==> src/rtl/fixedpt_iterative_multiplier_pkg.sv <==
// -----------------------------------------------------------------------------
// fixedpt_iterative_multiplier_pkg
//   Shared types and width helpers for the iterative shift-add fixed-point
//   multiplier (top: fixedpt_iterative_multiplier, datapath: fixedpt_mul_dpath).
//   Contents:
//     state_e        control FSM states IDLE / CALC / DONE
//     calc_w()       internal datapath width W = n + d
//     cnt_bits()     step counter width, wide enough to hold the value n + d
//   Optional feature macro used by the top level: FPMULIT_EARLY_EXIT_EN
// -----------------------------------------------------------------------------
package fixedpt_iterative_multiplier_pkg;

   typedef enum logic [1:0] {
      IDLE = 2'd0,
      CALC = 2'd1,
      DONE = 2'd2
   } state_e;

   localparam int DEFAULT_N = 32;
   localparam int DEFAULT_D = 16;

   // Operands are widened to n+d bits so that the full product window
   // needed for the result slice [n+d-1:d] is computed exactly (mod 2^W).
   function automatic int calc_w(input int n, input int d);
      return n + d;
   endfunction

   function automatic int cnt_bits(input int n, input int d);
      return $clog2(n + d + 1);
   endfunction

endpackage

==> src/rtl/fixedpt_mul_dpath.sv <==
// -----------------------------------------------------------------------------
// fixedpt_mul_dpath
//   Shift-add datapath of the iterative fixed-point multiplier. Holds the
//   widened A/B shift registers, the W-bit accumulator, the step counter and
//   the registered result slice. Sequencing comes from the top-level FSM.
//   Parameters: n (operand/result width), d (fractional bits),
//               sign (1 = sign-extend operands, 0 = zero-extend)
//   Ports:
//     clk        in   clock
//     reset      in   synchronous active-low reset
//     load       in   capture a/b (widened), clear accumulator and counter
//     step       in   perform one shift-add step
//     finish     in   register the result slice from this step's sum
//     a, b       in   n-bit operands
//     c          out  n-bit registered result
//     last_step  out  the step taken in this cycle is the final (W-th) one
//     b_drained  out  the multiplier register is zero after this cycle's shift
// -----------------------------------------------------------------------------
module fixedpt_mul_dpath
   import fixedpt_iterative_multiplier_pkg::*;
#(
   parameter int n    = DEFAULT_N,
   parameter int d    = DEFAULT_D,
   parameter int sign = 1
) (
   input  logic         clk,
   input  logic         reset,
   input  logic         load,
   input  logic         step,
   input  logic         finish,
   input  logic [n-1:0] a,
   input  logic [n-1:0] b,
   output logic [n-1:0] c,
   output logic         last_step,
   output logic         b_drained
);

   localparam int W  = calc_w(n, d);
   localparam int CW = cnt_bits(n, d);

   logic [W-1:0]  a_q, a_d;
   logic [W-1:0]  b_q, b_d;
   logic [W-1:0]  acc_q, acc_d;
   logic [CW-1:0] cnt_q, cnt_d;
   logic [n-1:0]  c_q, c_d;

   logic [W-1:0]  a_ext, b_ext;
   logic [W-1:0]  acc_step;
   logic [W-1:0]  b_step;

   // Widen the operands bit by bit: low n bits copied, upper d bits either
   // replicate the operand MSB (signed) or are zero (unsigned).
   genvar gi;
   generate
      for (gi = 0; gi < W; gi++) begin : g_ext
         if (gi < n) begin : g_lo
            assign a_ext[gi] = a[gi];
            assign b_ext[gi] = b[gi];
         end else begin : g_hi
            assign a_ext[gi] = (sign != 0) && a[n-1];
            assign b_ext[gi] = (sign != 0) && b[n-1];
         end
      end
   endgenerate

   // Sum for the current step; also the source of the result slice so that
   // the final step's addition lands in c on the same edge DONE is entered.
   always_comb begin
      acc_step  = b_q[0] ? (acc_q + a_q) : acc_q;
      b_step    = b_q >> 1;
      last_step = (cnt_q == CW'(W - 1));
      b_drained = (b_step == '0);
   end

   always_comb begin
      a_d   = a_q;
      b_d   = b_q;
      acc_d = acc_q;
      cnt_d = cnt_q;
      c_d   = c_q;
      if (load) begin
         a_d   = a_ext;
         b_d   = b_ext;
         acc_d = '0;
         cnt_d = '0;
      end else if (step) begin
         a_d   = a_q << 1;
         b_d   = b_step;
         acc_d = acc_step;
         cnt_d = cnt_q + CW'(1);
      end
      if (finish) begin
         // Floor rounding: the low d bits are simply dropped.
         c_d = acc_step[W-1:d];
      end
   end

   always_ff @(posedge clk) begin
      if (!reset) begin
         a_q   <= '0;
         b_q   <= '0;
         acc_q <= '0;
         cnt_q <= '0;
         c_q   <= '0;
      end else begin
         a_q   <= a_d;
         b_q   <= b_d;
         acc_q <= acc_d;
         cnt_q <= cnt_d;
         c_q   <= c_d;
      end
   end

   assign c = c_q;

endmodule

==> src/rtl/fixedpt_iterative_multiplier.sv <==
// -----------------------------------------------------------------------------
// fixedpt_iterative_multiplier
//   Iterative shift-add fixed-point multiplier: c = (a*b) >> d, truncated to
//   n bits (floor rounding, wrap on overflow). One operation in flight with
//   valid/ready handshakes on request and result sides.
//   Parameters: n (width, default 32), d (fractional bits, default 16),
//               sign (1 = two's complement operands, 0 = unsigned)
//   Ports:
//     clk      in   clock
//     reset    in   synchronous active-low reset (aborts any in-flight op)
//     a, b     in   operands, sampled on accept
//     snd_val  in   request valid
//     snd_rdy  out  ready to accept (IDLE and not in reset)
//     c        out  product, valid while rcv_val=1, held after handoff
//     rcv_val  out  result valid (DONE)
//     rcv_rdy  in   consumer ready
//   Configuration macro:
//     FPMULIT_EARLY_EXIT_EN  when defined, CALC also finishes as soon as the
//                            remaining multiplier bits are all zero
// -----------------------------------------------------------------------------
module fixedpt_iterative_multiplier
   import fixedpt_iterative_multiplier_pkg::*;
#(
   parameter int n    = DEFAULT_N,
   parameter int d    = DEFAULT_D,
   parameter int sign = 1
) (
   input  logic         clk,
   input  logic         reset,
   input  logic [n-1:0] a,
   input  logic [n-1:0] b,
   input  logic         snd_val,
   output logic         snd_rdy,
   output logic [n-1:0] c,
   output logic         rcv_val,
   input  logic         rcv_rdy
);

   state_e state_q, state_d;

   logic load;
   logic step;
   logic finish;
   logic last_step;
   logic b_drained;
   logic calc_end;

`ifdef FPMULIT_EARLY_EXIT_EN
   // Once the remaining multiplier is zero no further additions can occur,
   // so the accumulator already holds the final product.
   assign calc_end = last_step || b_drained;
`else
   assign calc_end = last_step;
   logic unused_b_drained;
   assign unused_b_drained = b_drained;
`endif

   always_comb begin
      state_d = state_q;
      load    = 1'b0;
      step    = 1'b0;
      finish  = 1'b0;
      case (state_q)
         IDLE: begin
            if (snd_val) begin
               load    = 1'b1;
               state_d = CALC;
            end
         end
         CALC: begin
            step = 1'b1;
            if (calc_end) begin
               finish  = 1'b1;
               state_d = DONE;
            end
         end
         DONE: begin
            // Handoff edge returns to IDLE only; a new request is taken
            // no earlier than the following edge.
            if (rcv_rdy) begin
               state_d = IDLE;
            end
         end
         default: state_d = IDLE;
      endcase
   end

   always_ff @(posedge clk) begin
      if (!reset) begin
         state_q <= IDLE;
      end else begin
         state_q <= state_d;
      end
   end

   assign snd_rdy = (state_q == IDLE) && reset;
   assign rcv_val = (state_q == DONE);

   fixedpt_mul_dpath #(
      .n    (n),
      .d    (d),
      .sign (sign)
   ) u_dpath (
      .clk       (clk),
      .reset     (reset),
      .load      (load),
      .step      (step),
      .finish    (finish),
      .a         (a),
      .b         (b),
      .c         (c),
      .last_step (last_step),
      .b_drained (b_drained)
   );

endmodule

==> config.mk <==
export PLATFORM = ihp-sg13g2
export DESIGN_NAME = fixedpt_iterative_multiplier
export DESIGN_NICKNAME = d
export VERILOG_FILES = /design/src/rtl/fixedpt_iterative_multiplier_pkg.sv /design/src/rtl/fixedpt_mul_dpath.sv /design/src/rtl/fixedpt_iterative_multiplier.sv
export SDC_FILE = /design/constraint.sdc
export NUM_CORES = 1
export LEC_CHECK = 0
export ABC_AREA = 1
export BUFFER_PORTS_ARGS = -buffer_cell sg13g2_buf_2
export CAP_MARGIN = 20
export CORE_AREA = 20 20 210 213
export DETAILED_ROUTE_END_ITERATION = 16
export DIE_AREA = 0 0 230 233
export PLACE_DENSITY = 0.74
export SLEW_MARGIN = 20
export SYNTH_ARGS = -nofsm -noshare
export SYNTH_HDL_FRONTEND = slang
export SYNTH_HIERARCHICAL = 1
export SYNTH_SLANG_ARGS = --single-unit
==> constraint.sdc <==
create_clock -name clk -period 2.9 [get_ports clk]
set_input_delay 0.58 -clock clk [delete_from_list [all_inputs] [get_ports clk]]
set_output_delay 0.58 -clock clk [all_outputs]
set_load 0.02 [all_outputs]
==> qor_table.md <==
| Group | Item | Reported |
| --- | --- | --- |
| place | Final weighted congestion of routability-driven global placement | 0.538 |
| clock network | CTS sink cnt | 184 |
| timing | Unrepaired setup endpoints after global routing | false |
| timing | Slew Viols, Final | 0 |
| setup path | Maximum fanout count along the critical path | 5 |
| floorplanning | Rows | 50 |
| floorplanning | Horizontal die dimension | 230 um |
| floorplanning | DIE HEIGHT | 233 um |
| clock network | Bufs on Longest Clock Path | 3 |
| cells and area | # diodes | 0 |
| clock network | Number of buffers created by CTS | 49 |
| setup path | Stage delay of the slowest cell on the critical path | 0.22 ns |
| setup path | Cell repeated most along the worst path | nand2_2 |
| timing | Minimum hold slack | 0.300 ns |
| place | Pre-CTS setup slack | 0.277 ns |
| cells and area | Fraction of final layout cells with drive strength greater than 1 | 0.142 |
| setup path | Category of the worst setup path launch point | flop |
| setup path | Endpoint of the worst setup timing path | u_dpath/c[29]$_SDFFE_PN0P_ |
| pwr | Total leakage power | 928 nW |
| timing | Share of the clock period used by the worst path after layout | 0.897 |
| pwr | Worst VDD drop | 5990 uV |
| timing | Final worst clock skew | 0.00871 ns |
| timing | Worst relative slew slack | 0.859 |
| timing | Sum of negative setup slack | 0 ns |
| synth | Mapped cell area | 18900 um2 |
| setup path | CP Buf/Inv Count | 1 |
| floorplanning | # Taps | 0 |
| route | DRC viols | 0 |
| place | # port buffers | 101 |
| setup path | CP startpoint | u_dpath/a_q[0]$_SDFFE_PN0P_ |
| synth | Mean area per synthesized cell | 14.6 um2 |
| setup path | Kind of cell with the highest combined delay on the critical path | simple AND/OR/NAND/NOR gates |
| setup path | Arr. time, crit path | 2.85 ns |
| pwr | Power density over cell area | 284 nW/um2 |
| timing | Final critical delay including setup and external delays | 2.60 ns |
| global routing | First-pass GRT wire length | 58000 um |
| run status | Violations in the final reports | fanout limit |
| cells and area | Reg area | 9010 um2 |
| setup path | Worst path required time | 3.15 ns |
| setup path | Worst-path cell with the longest stage delay | dfrbpq_1 |
| setup path | Beginning of the worst register-to-register path | u_dpath/a_q[0]$_SDFFE_PN0P_ |
| run | Count of maximum capacitance violations | 0 |
| floorplanning | Area of the die | 53600 um2 |
| setup path | Logic depth of the worst path, buffers included | 34 |
| cells and area | # fillers | 1896 |
| clock network | Number of H-tree branching levels | 5 |
| global routing | Overall fraction of global-route tracks in use | 0.0900 |
| cells and area | Final core area utilization | 0.636 |
| route | DRT Wirelength | 36300 um |
| route | Via/cell ratio | 5.63 |
| global routing | Largest net degree at the start of global routing | 17 |
| setup path | Depth of the most critical reg-to-reg path | 34 |
| setup path | Kind of capture point of the worst setup path | flop |
| run status | Run status | finished with violations |
| floorplanning | Starting Density | 0.527 |
| floorplanning | Ports | 102 |
| place | DPL Wire Length | 28600 um |
| route | Pre-Repair DR Iteration Count | 4 |
| timing | Number of endpoints with negative hold slack in the final report | 0 |
| synth | Total number of yosys warnings | 4 |
| timing | Max-fanout violation count | 1 |
| route | Final ANT Viol Nets | 0 |
| clock network | Clock root cell | buf_8 |
| clock network | Clock network latency to the later pin of the worst-skew pair | 0.38 ns |
| cells and area | Net count of the finished layout | 1723 |
| global routing | Congestion Overflow GR | 0 |
| floorplanning | Area of the placeable core | 35800 um2 |
| cells and area | Area occupied by multi-input gates | 8650 um2 |
| setup path | Category of the critical setup timing path | reg -> reg |
| pwr | Overall power after layout | 6.47 mW |
| setup path | Endpoint of the lowest-slack register-to-register path | u_dpath/c[29]$_SDFFE_PN0P_ |
| timing | Max Freq | 0.384 GHz |
| clock network | CTS clock-pin slew for the worst setup and hold paths | 0.03 ns |
| setup path | Reg2reg setup slack | 0.30 ns |
| route | Routed via count | 9359 |
| timing | Worst slew pin tran | 0.353 ns |
| hold path | Class of the most critical hold timing path | reg -> reg |
| synth | Mapped Cells | 1291 |
| timing | Final setup violating endpoints | 0 |
| clock network | # resized after CTS | 0 |
| global routing | Via count of the first global-routing pass | 9406 |
| global routing | Antenna violations before repair | 0 |
| cells and area | Area growth from synthesis to layout | 20.6% |
| timing | Min setup slack post-route | 0.299 ns |
| route | Starting DRT DRC Count | 500 |
| clock network | Clock tree from TritonCTS | built |
| route | Average wire length per cell after detail routing | 21.9 um |
[worst min-delay path by stage]
| stage | startpoint | endpoint | slack (ns) | cells after the start |
|---|---|---|---|---|
| final | u_dpath/c[11]$_SDFFE_PN0P_ | u_dpath/c[11]$_SDFFE_PN0P_ | 0.30 | 2 |
| after global routing | u_dpath/b_q[26]$_SDFFE_PN0P_ | u_dpath/b_q[26]$_SDFFE_PN0P_ | 0.31 | 2 |
| after CTS | u_dpath/c[12]$_SDFFE_PN0P_ | u_dpath/c[12]$_SDFFE_PN0P_ | 0.31 | 2 |
| after detailed placement | u_dpath/b_q[11]$_SDFFE_PN0P_ | u_dpath/b_q[10]$_SDFFE_PN0P_ | 0.30 | 2 |
| after global placement | u_dpath/b_q[3]$_SDFFE_PN0P_ | u_dpath/b_q[2]$_SDFFE_PN0P_ | 0.29 | 2 |
| after floorplan | u_dpath/b_q[47]$_SDFFE_PN0P_ | u_dpath/b_q[47]$_SDFFE_PN0P_ | 0.28 | 2 |
[through the flow]
stage                     cells  area [um2]
after floorplan            1473       20200
after global placement     1603       21200
after detailed placement   1603       21200
after CTS                  1660       22800
after global routing       1661       22800
final                      1661       22800
[power by group]
group / switching, mW / internal (mW)
clock: 0.803 / 1.64
combinational: 0.267 / 0.143
sequential: 0.0544 / 3.56
total: 1.12 / 5.35
[worst reg2reg max path, delay by kind of cell, from the launching register on]
kind / cells / stage delay (ns)
buffers and inverters: 1 / 0.04
xor gates and xnor gates: 1 / 0.11
AOI/OAI and AO/OA: 4 / 0.37
and+or+nand+nor: 28 / 1.73
DFF: 1 / 0.22
[layer usage]
metal,track usage,wire length (um),vias up
Metal1,-,-,5079
Metal3,0.144,15900,184
Metal4,0.000565,1040,2
Metal5,0,13,-
Metal2,0.223,19400,4094
[state kept, by name, indices dropped and copies added (netlist names)]
register and count:
state_q 2, u_dpath/c 32, u_dpath/acc_q 48, u_dpath/cnt_q 6, u_dpath/a_q 48, u_dpath/b_q 48
[placed cells by master (no fill, tap or decap)]
cell type,count
dfrbpq_1,184
tiehi,184
a21oi_1,181
nand2_1,180
nor2_1,141
buf_2,104
inv_1,103
o21ai_1,102
buf_1,101
nand2_2,64
a221oi_1,50
a22oi_1,49
buf_8,33
nand3_1,26
xnor2_1,26
nor2b_1,21
buf_16,16
a21o_1,14
and2_1,14
nor3_1,13
or2_1,13
xor2_1,11
nand2b_1,7
inv_2,4
a21oi_2,4
nand2b_2,4
inv_4,2
nand4_1,2
or2_2,2
and3_1,2
nor2_2,1
and2_2,1
nor2b_2,1
nor4_1,1
[timing repair]
| action | 4_1_cts | 5_1_grt |
|---|---|---|
| hold buffers | 0 | 0 |
| endpoints found under the setup margin | 0 | 1 |
| setup buffers | 0 | 1 |
[final cells by class]
type | instances | share of cell area
Tie cell | 184 | 0.0586
Inverter | 101 | 0.0249
Sequential cell | 184 | 0.395
Multi-Input combinational cell | 930 | 0.380
Timing Repair Buffer | 205 | 0.0736
Clock inverter | 8 | 0.00191
Clock buffer | 49 | 0.0660
No activity file was read; power rests on OpenSTA's default activity.
